[src/rtl/cat_apb_pkg.sv]
// ============================================================================
// Module  : cat_apb_pkg
// Brief   : Shared constants and FSM state type for the cat recognizer APB
//           initiator.
// Revision: 1.0 - initial release
// ============================================================================
`default_nettype none

package cat_apb_pkg;

    localparam int c_AMBA_WORD       = 24;
    localparam int c_AMBA_ADDR_DEPTH = 13;
    localparam int c_LEN_WIDTH       = 8;

    typedef enum logic [1:0] {
        IDLE      = 2'd0,
        WAIT_DATA = 2'd1,
        SETUP     = 2'd2,
        ACCESS    = 2'd3
    } apb_state_e;

endpackage

`default_nettype wire

[src/rtl/cat_apb_master.sv]
// ============================================================================
// Module  : cat_apb_master
// Brief   : Command/data stream to APB initiator with incrementing bursts,
//           feeding the cat recognizer's slave port.
// Revision: 1.0 - initial release
// ============================================================================
`default_nettype none

module cat_apb_master
    import cat_apb_pkg::*;
#(
    parameter int AMBA_WORD       = c_AMBA_WORD,
    parameter int AMBA_ADDR_DEPTH = c_AMBA_ADDR_DEPTH,
    parameter int LEN_WIDTH       = c_LEN_WIDTH
) (
    input  logic                       clk_i,
    input  logic                       rst_ni,
    input  logic                       cmd_valid_i,
    output logic                       cmd_ready_o,
    input  logic                       cmd_write_i,
    input  logic [AMBA_ADDR_DEPTH-1:0] cmd_addr_i,
    input  logic [LEN_WIDTH-1:0]       cmd_len_i,
    input  logic                       wd_valid_i,
    output logic                       wd_ready_o,
    input  logic [AMBA_WORD-1:0]       wd_data_i,
    output logic                       rsp_valid_o,
    output logic [AMBA_WORD-1:0]       rsp_rdata_o,
    output logic                       done_o,
    output logic                       psel_o,
    output logic                       penable_o,
    output logic                       pwrite_o,
    output logic [AMBA_ADDR_DEPTH-1:0] paddr_o,
    output logic [AMBA_WORD-1:0]       pwdata_o,
    input  logic [AMBA_WORD-1:0]       prdata_i
);

    apb_state_e                 state_q, state_d;
    logic [AMBA_ADDR_DEPTH-1:0] addr_q, addr_d;
    logic [LEN_WIDTH-1:0]       cnt_q, cnt_d;
    logic                       write_q, write_d;
    logic [AMBA_WORD-1:0]       wdata_q, wdata_d;
    logic [AMBA_WORD-1:0]       rdata_q, rdata_d;
    logic                       rsp_valid_q, rsp_valid_d;
    logic                       done_q, done_d;
    logic                       psel_q, psel_d;
    logic                       penable_q, penable_d;

    always_ff @(posedge clk_i or negedge rst_ni) begin
        if (!rst_ni) begin
            state_q     <= IDLE;
            addr_q      <= '0;
            cnt_q       <= '0;
            write_q     <= 1'b0;
            wdata_q     <= '0;
            rdata_q     <= '0;
            rsp_valid_q <= 1'b0;
            done_q      <= 1'b0;
            psel_q      <= 1'b0;
            penable_q   <= 1'b0;
        end else begin
            state_q     <= state_d;
            addr_q      <= addr_d;
            cnt_q       <= cnt_d;
            write_q     <= write_d;
            wdata_q     <= wdata_d;
            rdata_q     <= rdata_d;
            rsp_valid_q <= rsp_valid_d;
            done_q      <= done_d;
            psel_q      <= psel_d;
            penable_q   <= penable_d;
        end
    end

    always_comb begin
        state_d     = state_q;
        addr_d      = addr_q;
        cnt_d       = cnt_q;
        write_d     = write_q;
        wdata_d     = wdata_q;
        rdata_d     = rdata_q;
        rsp_valid_d = 1'b0;
        done_d      = 1'b0;
        cmd_ready_o = 1'b0;
        wd_ready_o  = 1'b0;

        case (state_q)
            IDLE: begin
                cmd_ready_o = 1'b1;
                if (cmd_valid_i) begin
                    write_d = cmd_write_i;
                    addr_d  = cmd_addr_i;
                    cnt_d   = cmd_len_i;
                    state_d = cmd_write_i ? WAIT_DATA : SETUP;
                end
            end
            WAIT_DATA: begin
                wd_ready_o = 1'b1;
                if (wd_valid_i) begin
                    wdata_d = wd_data_i;
                    state_d = SETUP;
                end
            end
            SETUP: begin
                state_d = ACCESS;
            end
            ACCESS: begin
                if (!write_q) begin
                    rdata_d     = prdata_i;
                    rsp_valid_d = 1'b1;
                end
                if (cnt_q != '0) begin
                    addr_d = addr_q + 1'b1;
                    cnt_d  = cnt_q - 1'b1;
                    if (write_q) begin
                        // Next beat's data may be taken here to skip WAIT_DATA.
                        wd_ready_o = 1'b1;
                        if (wd_valid_i) begin
                            wdata_d = wd_data_i;
                            state_d = SETUP;
                        end else begin
                            state_d = WAIT_DATA;
                        end
                    end else begin
                        state_d = SETUP;
                    end
                end else begin
                    state_d = IDLE;
                    done_d  = 1'b1;
                end
            end
            default: begin
                state_d = IDLE;
            end
        endcase

        psel_d    = (state_d == SETUP) || (state_d == ACCESS);
        penable_d = (state_d == ACCESS);
    end

    assign rsp_valid_o = rsp_valid_q;
    assign rsp_rdata_o = rdata_q;
    assign done_o      = done_q;
    assign psel_o      = psel_q;
    assign penable_o   = penable_q;
    assign pwrite_o    = write_q;
    assign paddr_o     = addr_q;
    assign pwdata_o    = wdata_q;

endmodule

`default_nettype wire

[config.mk]
export PLATFORM = ihp-sg13g2
export DESIGN_NAME = cat_apb_master
export DESIGN_NICKNAME = d
export VERILOG_FILES = /design/src/rtl/cat_apb_pkg.sv /design/src/rtl/cat_apb_master.sv
export SDC_FILE = /design/constraint.sdc
export NUM_CORES = 1
export LEC_CHECK = 0
export BUFFER_PORTS_ARGS = -buffer_cell sg13g2_buf_4
export CAP_MARGIN = 10
export CORE_ASPECT_RATIO = 1.1
export CORE_MARGIN = 20
export CORE_UTILIZATION = 30
export CTS_CLUSTER_SIZE = 7
export DETAILED_ROUTE_END_ITERATION = 10
export GPL_ROUTABILITY_DRIVEN = 1
export MAX_ROUTING_LAYER = Metal4
export PLACE_DENSITY_LB_ADDON = 0.1
export SYNTH_ARGS = -nofsm -noshare
export SYNTH_HDL_FRONTEND = slang
export SYNTH_SLANG_ARGS = --single-unit
[constraint.sdc]
create_clock -name clk_i -period 2.8 [get_ports clk_i]
set_clock_uncertainty 0.05 [all_clocks]
set_input_delay 0.56 -clock clk_i [delete_from_list [all_inputs] [get_ports clk_i]]
set_output_delay 0.56 -clock clk_i [all_outputs]
set_load 0.03 [all_outputs]
==> reports/metrics.yaml, run 1 <==
floorplanning:
  chipHeight_um: 192
  num_rows: 39
  die-width_um: 178
  initial_core_util_pct: 31.0
  die_area_um2: 34100
  taps: 0
  core_area_um2: 20200
  ios: 142
detailed_routing:
  via_per_inst: 6.00
  first_pass_iters: 4
  wl_metal2_mm: 7.99
  postRouteWirelength_mm: 15.6
  antenna_left: 0
  vias: 2856
  drt_iter0_markers: 121
  drcViolationCount: 0
  wl_metal3_mm: 7.49
  wire_per_inst_um: 32.8
  wl_metal4_um: 136
finish:
  diodes: 0
  area_growth_pct: 45.8
  nets: 547
  seqCellArea_um2: 3670
  final_area_um2: 9150
  multi_input_area_um2: 2370
  utilization_pct: 45.2
  fillCellCount: 1172
  drive_above_1_share_pct: 35.9
grt:
  grt_util_all_layers_pct: 8.69
  gr-usage-metal3_pct: 10.3
  grt_pass1_vias: 3118
  grt_util_metal2_pct: 15.3
  grt-busiest-layer: "Metal2"
  grt_max_degree: 17
  grt_use_metal4_pct: 0
  antenna_found_initial: 0
  grt_pass1_wl_mm: 23.2
  gr-total-overflow: 0
cts:
  cts.repair.resized: 0
  clkLatencyLatePin_ns: 0.29
  ctsRootBufferMaster: "buf_8"
  cts_tree: "done"
  cts.sinks: 75
  clk_pin_slew_ns: 0.03
  cts_buffer_depth: 2
  cts_buffers: 17
  cts_setup_buffers: 0
  h-tree-depth: 4
  cts_hold_buf: 0
power_and_ir_drop:
  seqPwrFrac_pct: 43.0
  vdd_drop_max_uv: 9980
  power.share.switching_pct: 29.5
  p_total_mw: 5.74
  p_sw_mw: 1.69
  power.density_nw_per_um2: 628
  power_frac_comb_pct: 35.7
  intPower_mw: 4.05
  pwr-share-clk_pct: 21.3
  leakage_nw: 776
logic_synthesis:
  syn_nets: 374
  synthFlopType: "dfrbpq_1"
  synthCells: 300
  synth_comb_area_leader: "multiplexers"
  synthesis.area_um2: 6270
  seq_area_frac_synth_pct: 58.6
  synth_compound_area_share_pct: 10.3
  synth_cell_type_count: 32
  synth_area_per_cell_um2: 20.9
  synth-seq-cells: 75
  yosysWarnings: 1
  synth-xor-area-share_pct: 0
  synth_mux_area_share_pct: 15.2
  yosys.area_share.simple_pct: 12.3
hold_path:
  hp-class: "register to register"
critical_path:
  reg2reg_slack_ns: 1.16
  crit_arrival_ns: 1.28
  worstPathMaxFanout: 7
  critPathRequiredTime_ns: 2.19
  crit_path_start_kind: "register"
  worstSetupEndpointType: "output port"
  worst-setup-path-type: "register to output port"
sta:
  period_minus_slack_ns: 1.89
  max_freq_mhz: 529
  slew_viol_final: 0
  fin_tns_setup_ns: 0
  setup_viol_count_final: 0
  slew_headroom_pct: 78.4
  tightest_slew_ns: 0.542
  hold_viol: 0
  drv_fanout: 1
  period_share_pct: 67.5
  rsz0062_at_grt: "false"
place:
  gp_congestion: 0.632
  io_buffers: 141
  placed_area_um2: 8370
  dp.final_hpwl_mm: 12.4
outcome:
  violations: "max-fanout violations"
  status: "finished with violations"
run:
  cap_violations: 0
[sequential cells by signal, summed over array words and instances, names as in the netlist]
register,cells
pwdata_o,24
rsp_valid_o,1
done_o,1
state_q,1
cnt_q,8
paddr_o,13
penable_o,1
psel_o,1
rsp_rdata_o,24
pwrite_o,1
[placed cells by master, fill, tap and decap left out]
cell      Yosys  final
nand2b_1      2      2
mux2_2        4      4
nor2b_1       2      2
and3_1        3      3
or4_1         1      1
a22oi_1      10     10
and4_1        2      2
nor2_1       14     14
nand2_1      11     11
or3_1         1      1
nand3b_1      2      2
or2_1         2      2
a21oi_2       1      1
nor2_2        2      2
a21oi_1      10     10
dfrbpq_1     75     75
nand3_1      14     14
a21o_1        7      7
nand2_2       2      2
and2_1        6      6
buf_8         2      1
or4_2         2      2
buf_4         0    141
nand4_1       6      6
a221oi_1      5      5
nor4_1        2      2
buf_1         5     27
buf_16        0     16
mux2_1       48     48
inv_1        14     19
o21ai_1      30     30
nor3_1        6      6
or3_2         1      1
buf_2         8      1
[logic make-up (layout without fill, tap and decap cells)]
logic type             Yosys count  count (layout)
multiplexers                    52              52
AO/OA/AOI/OAI                   63              63
buffers and inverters           29             205
flip-flops                      75              75
AND/OR/NAND/NOR                 81              81
[Yosys cell counts (5+ instances only)]
library cell,instances,area [um^2]
mux2_1,48,871
nand3_1,14,127
a21oi_1,10,90.7
a221oi_1,5,72.6
nor2_1,14,102
a22oi_1,10,108
and2_1,6,54.4
nor3_1,6,54.4
nand2_1,11,79.8
buf_1,5,36.3
dfrbpq_1,75,3670
buf_2,8,72.6
nand4_1,6,65.3
a21o_1,7,88.9
o21ai_1,30,272
inv_1,14,76.2
[power groups by stage]
| stage | Clock [mW] | Sequential, mW | Combinational, mW |
|---|---|---|---|
| 2_1_floorplan | 0 | 2.82 | 0.830 |
| 3_3_place_gp | 0 | 2.48 | 2.07 |
| 3_5_place_dp | 0 | 2.48 | 2.06 |
| 4_1_cts | 1.25 | 2.47 | 2.08 |
| 5_1_grt | 1.29 | 2.52 | 2.20 |
| 6_report | 1.22 | 2.47 | 2.05 |
[critical path: stages (launching register included)]
cell,delay [ns]
dfrbpq_1,0.23
or4_2,0.28
o21ai_1,0.18
nand2_1,0.11
and2_1,0.10
buf_4,0.09
[final timing paths]
kind,from,to,cells past startpoint
min in group asynchronous,rst_ni,cnt_q[3],2
setup / recovery,cnt_q[4],wd_ready_o,5
hold reg to reg,state_q[0],penable_o,1
setup reg to reg,cnt_q[5],cnt_q[5],4
max in group asynchronous,rst_ni,pwdata_o[13],4
hold / removal,state_q[0],penable_o,1
[per-stage QoR]
stage,cells,setup WS [ns],hold WS [ns]
floorplan,300,1.36,0.225
global placement,454,1.20,0.229
detailed placement,454,1.17,0.239
CTS,476,0.898,0.248
global route,476,0.818,0.262
finish,476,0.909,0.247
[area by class of cell]
cell class / count / share of cell area (%)
clock inverters: 5 / 0.298
flip-flops and latches: 75 / 40.2
inverters: 14 / 0.833
repair buffers: 169 / 24.6
clock buffers: 17 / 8.19
multi-input cells: 196 / 25.9
[per-layer routing]
layer   vias up  share of wire [%]
Metal5        -                  0
Metal4        0               0.87
Metal3       21                 48
Metal2     1337                 51
Metal1     1498                  -
(Power assumes the default switching activity.)
==> run 2: changes to the inputs <==
==> constraint.sdc (replaced) <==
create_clock -name clk_i -period 2 [get_ports clk_i]
set_clock_uncertainty 0.05 [all_clocks]
set_input_delay 0.4 -clock clk_i [delete_from_list [all_inputs] [get_ports clk_i]]
set_output_delay 0.4 -clock clk_i [all_outputs]
set_load 0.03 [all_outputs]
==> run 2 against run 1 <==
  * The run still ends with max-fanout violations unresolved
  * Total power up 40%
  * Routed wire length down 0.36%
  * Count of clock-buffer cells in the layout unchanged
  * Sequential share of layout area down 0.21 points
  * Critical path type unchanged
  * Critical path depth unchanged
==> reports/metrics.yaml, run 2 (same netlist as run 1, synthesis figures left out) <==
outcome:
  status: "finished with violations"
  violations: "max-fanout violations"
hold_path:
  hp-class: "input pin to register"
critical_path:
  crit_path_cell_trace: "or4_2, o21ai_1, nand2_1, and2_1, buf_4"
  cp_num_buf_inv: 1  # unchanged
  cpPeakStageDelay_ns: 0.28  # about the same
  worst-setup-path-type: "register to output port"
  crit_arrival_ns: 1.25  # -0.03 ns
  cp_top_family: "simple AND/OR/NAND/NOR gates"
  worstSetupEndpointType: "output port"
  crit_path_start_kind: "register"
  critPathRequiredTime_ns: 1.55  # -0.64 ns
  slowest_stage: "or4_2"
  worstPathMaxFanout: 7  # unchanged
power_and_ir_drop:
  p_total_mw: 8.03  # +40%
  power.density_nw_per_um2: 873  # +39%
  vdd_drop_max_uv: 7220  # -28%
  leakage_nw: 772  # -0.47%
cts:
  cts.repair.resized: 0  # unchanged
  cts_buffers: 17  # unchanged
  cts_setup_buffers: 0  # unchanged
  cts_buffer_depth: 2  # unchanged
  clkLatencyLatePin_ns: 0.29  # about the same
  ctsRootBufferMaster: "buf_8"
  clk_pin_slew_ns: 0.03  # about the same
  h-tree-depth: 4  # unchanged
  cts.sinks: 75  # unchanged
  cts_tree: "done"
  cts_hold_buf: 0  # unchanged
finish:
  utilization_pct: 45.4  # +0.24 points
  nets: 554  # +1.3%
  diodes: 0  # unchanged
  area_growth_pct: 46.6
  layout_commonest_cell: "buf_4"
  drive_above_1_share_pct: 35.2  # -0.73 points
  final_cell_mix: "141 x buf_4, 75 x dfrbpq_1, 48 x mux2_1"
  fin_cells: 483  # +1.5%
detailed_routing:
  first_pass_iters: 4  # unchanged
  antenna_left: 0  # unchanged
  via_per_inst: 5.94  # -1.0%
  wl_metal4_um: 114  # -16%
  wire_per_inst_um: 32.2  # -1.8%
  wl_metal2_mm: 7.87  # -1.5%
  drt_iter0_markers: 103  # -15%
  wl_metal3_mm: 7.58  # +1.2%
  postRouteWirelength_mm: 15.6  # -0.36%
  drcViolationCount: 0  # unchanged
  vias: 2868  # +0.42%
place:
  io_buffers: 141  # unchanged
  gp_congestion: 0.632  # about the same
  place_inst: 461  # +1.5%
  dp_worst_setup_slack_ns: 0.553  # -0.617 ns
  dp.final_hpwl_mm: 12.5  # +1.2%
sta:
  slew_viol_final: 0  # unchanged
  drv_fanout: 1  # unchanged
  fin_tns_setup_ns: 0  # unchanged
  max_freq_mhz: 587
  slew_headroom_pct: 80.3  # +1.9 points
  rsz0062_at_grt: "false"
  period_minus_slack_ns: 1.70
  hold_viol: 0  # unchanged
  timing.final.ws_setup_ns: 0.296  # -0.613 ns
  period_share_pct: 85.2
  tightest_slew_ns: 0.494  # -0.0481 ns
  setup_viol_count_final: 0  # unchanged
floorplanning:
  ios: 142  # unchanged
  die_area_um2: 34100  # unchanged
  die-width_um: 178  # unchanged
  initial_core_util_pct: 31.0  # unchanged
  num_rows: 39  # unchanged
  chipHeight_um: 192  # unchanged
  core_area_um2: 20200  # unchanged
  taps: 0  # unchanged
grt:
  grt_max_degree: 17  # unchanged
  grt_pass1_wl_mm: 23.2  # -0.28%
  antenna_found_initial: 0  # unchanged
  grt_util_all_layers_pct: 8.73  # +0.032 points
  grt_pass1_vias: 3182  # +2.1%
  gr-total-overflow: 0  # unchanged
run:
  cap_violations: 0  # unchanged
==> run 2: stage by stage <==
step	cell area [um^2]	hold WS (ns)
final	9200	0.216
after global routing	9200	0.209
after CTS	9200	0.201
after detailed placement	8420	0.262
after global placement	8420	0.261
after floorplan	6270	0.225
==> run 2: routing by layer <==
metal | track usage, % | up-vias | part of all wire [%]
Metal1 | - | 1511 | -
Metal2 | 14.8 | 1330 | 51
Metal3 | 10.8 | 27 | 49
Metal4 | 0 | 0 | 0.73
Metal5 | - | - | 0
==> run 2: worst paths after layout <==
check,startpoint,endpoint,slack (ns),cells after the start
worst max register to register,psel_o,cnt_q[3],0.55,5
worst min register to register,rsp_rdata_o[23],rsp_rdata_o[23],0.27,1
worst max-delay path,cnt_q[4],wd_ready_o,0.30,5
min in group asynchronous,rst_ni,cnt_q[3],0.28,1
worst min-delay path,cmd_len_i[7],cnt_q[7],0.22,3
max in group asynchronous,rst_ni,pwdata_o[6],1.11,3
==> run 2: layout make-up <==
type | instances | area [um^2]
fillers | 1177 | 11000
flip-flops and latches | 75 | 3670
multi-input cells | 196 | 2370
repair buffers | 176 | 2300
clock buffers | 17 | 749
inverters | 14 | 76.2
clock inverters | 5 | 27.2
==> run 2: report_power, final <==
part | total, mW | switching, mW | internal (mW)
logic | 2.87 | 1.48 | 1.40
registers | 3.45 | 0.380 | 3.07
clock network | 1.71 | 0.503 | 1.20
==> run 2: worst reg2reg max path, stage delays in order, from the launching register on <==
cell      delay [ns]
dfrbpq_1        0.27
buf_1           0.19
nand3b_1        0.28
nor3_1          0.29
nand3b_1        0.14
nand3_1         0.10
==> run 3: changes to the inputs <==
--- a/config.mk
+++ b/config.mk
@@ -10,6 +10,7 @@
 export CORE_ASPECT_RATIO = 1.1
 export CORE_MARGIN = 20
 export CORE_UTILIZATION = 30
+export CTS_BUF_LIST = sg13g2_buf_16
 export CTS_CLUSTER_SIZE = 7
 export DETAILED_ROUTE_END_ITERATION = 10
 export GPL_ROUTABILITY_DRIVEN = 1
==> run 3 against run 2 <==
  * The run still ends with max-fanout violations unresolved
  * Critical endpoint unchanged
  * Via count grew 0.21%
  * Largest cell class unchanged
  * Count of clock-buffer cells in the layout is the same
  * Flip-flop and latch count is the same
  * Largest power group unchanged
  * Clock power is essentially flat
  * Critical path depth is the same
  * First-iteration DRC count grew 7.8%
  * Fmax grew 5.1%
  * Routed wire length is essentially flat
  * Non-clock buffer count is the same
  * Hold slack gained 0.051 ns
  * Final cell count is the same
==> reports/metrics.yaml, run 3 (same netlist as run 1, synthesis figures left out) <==
outcome:
  status: "finished with violations"
  violations: "max-fanout violations"
detailed_routing:
  first_pass_iters: 4  # unchanged
  postRouteWirelength_mm: 15.6  # about the same
  wl_metal4_um: 143  # +25%
  drt_iter0_markers: 111  # +7.8%
  vias: 2874  # +0.21%
  wire_per_inst_um: 32.2  # about the same
  wl_metal2_mm: 7.85  # -0.24%
  via_per_inst: 5.95  # +0.21%
  drcViolationCount: 0  # unchanged
  antenna_left: 0  # unchanged
  wl_metal3_mm: 7.57  # about the same
cts:
  cts_setup_buffers: 0  # unchanged
  cts.repair.resized: 0  # unchanged
  clkLatencyLatePin_ns: 0.21  # -0.08 ns
  cts_tree: "done"
  cts.sinks: 75  # unchanged
  ctsRootBufferMaster: "buf_16"
  cts_buffer_depth: 2  # unchanged
  cts_buffers: 17  # unchanged
  h-tree-depth: 4  # unchanged
  cts_hold_buf: 0  # unchanged
  clk_pin_slew_ns: 0.02  # about the same
run:
  cap_violations: 0  # unchanged
grt:
  grt_pass1_wl_mm: 23.1  # about the same
  antenna_found_initial: 0  # unchanged
  grt_max_degree: 17  # unchanged
  grt_util_all_layers_pct: 8.70  # -0.024 points
  gr-total-overflow: 0  # unchanged
  grt_pass1_vias: 3182  # unchanged
sta:
  rsz0062_at_grt: "false"
  max_freq_mhz: 617  # +5.1%
  period_share_pct: 81.1  # -4.1 points
  slew_viol_final: 0  # unchanged
  fin_tns_setup_ns: 0  # unchanged
  slew_headroom_pct: 79.2  # -1.1 points
  setup_viol_count_final: 0  # unchanged
  tightest_slew_ns: 0.521  # +0.0270 ns
  hold_viol: 0  # unchanged
  drv_fanout: 1  # unchanged
  period_minus_slack_ns: 1.62  # -0.0825 ns
floorplanning:
  ios: 142  # unchanged
  initial_core_util_pct: 31.0  # unchanged
  taps: 0  # unchanged
  num_rows: 39  # unchanged
  core_area_um2: 20200  # unchanged
  chipHeight_um: 192  # unchanged
  die-width_um: 178  # unchanged
  die_area_um2: 34100  # unchanged
finish:
  diodes: 0  # unchanged
  layout_commonest_cell: "buf_4"
  drive_above_1_share_pct: 35.2  # unchanged
  final_cell_mix: "141 x buf_4, 75 x dfrbpq_1, 48 x mux2_1"
  area_growth_pct: 46.9
  fillCellCount: 1174  # -0.25%
  fin_cells: 483  # unchanged
  nets: 554  # unchanged
place:
  place_inst: 461  # unchanged
  gp_congestion: 0.632  # unchanged
  dp.final_hpwl_mm: 12.5  # unchanged
  io_buffers: 141  # unchanged
critical_path:
  worstSetupEndpointType: "output port"
  crit_arrival_ns: 1.17  # -0.08 ns
  worstPathMaxFanout: 7  # unchanged
  worst-setup-path-type: "register to output port"
  crit_path_cell_trace: "or4_2, o21ai_1, nand2_1, and2_1, buf_4"
  cpPeakStageDelay_ns: 0.28  # about the same
  crit_path_start_kind: "register"
  slowest_stage: "or4_2"
  critPathRequiredTime_ns: 1.55  # about the same
power_and_ir_drop:
  p_total_mw: 8.06  # +0.40%
  vdd_drop_max_uv: 7230  # +0.13%
  power.density_nw_per_um2: 875  # +0.16%
  leakage_nw: 772  # about the same
hold_path:
  hp-class: "register to register"
## run 3: layer usage
metal   up-vias  share of wire [%]  track usage [%]
Metal1     1512                  -                -
Metal2     1328                 50             14.8
Metal5        -                  0                -
Metal3       34                 49             10.7
Metal4        0               0.92                0
## run 3: area by class of cell
| cell class | count | area (um^2) | share of cell area, % |
|---|---|---|---|
| multi-input combinational | 196 | 2370 | 25.7 |
| sequential | 75 | 3670 | 39.9 |
| timing repair buffer | 176 | 2300 | 25.0 |
| clock buffer | 17 | 771 | 8.37 |
| inverter | 14 | 76.2 | 0.827 |
| clock inverter | 5 | 27.2 | 0.295 |
## run 3: final timing paths
kind | slack, ns | cells past startpoint | to | from
max | 0.38 | 5 | wd_ready_o | cnt_q[4]
min | 0.27 | 1 | rsp_rdata_o[23] | rsp_rdata_o[23]
max reg2reg | 0.55 | 5 | cnt_q[1] | psel_o
min reg2reg | 0.27 | 1 | rsp_rdata_o[23] | rsp_rdata_o[23]
max in group asynchronous | 1.03 | 3 | pwdata_o[3] | rst_ni
min in group asynchronous | 0.36 | 1 | cnt_q[3] | rst_ni
## run 3: per-stage QoR
step | util (%) | area [um^2] | hold slack, ns | setup slack, ns
after global routing | 45.5 | 9220 | 0.274 | 0.278
final | 45.5 | 9220 | 0.267 | 0.378
after detailed placement | 41.6 | 8420 | 0.262 | 0.553
after CTS | 45.5 | 9220 | 0.270 | 0.348
after floorplan | - | 6270 | 0.225 | 0.724
after global placement | 41.6 | 8420 | 0.261 | 0.588
## run 3: worst max-delay path, delay by kind of cell, from the launching register on
kind | cells | cell delay (ns)
AOI/OAI and AO/OA | 1 | 0.17
buffers and inverters | 1 | 0.09
DFF | 1 | 0.22
and+or+nand+nor | 3 | 0.49
## run 3: power by group
group	internal, mW	switching, mW	total, mW
sequential	3.07	0.380	3.45
combinational	1.40	1.48	2.87
clock	1.23	0.504	1.74
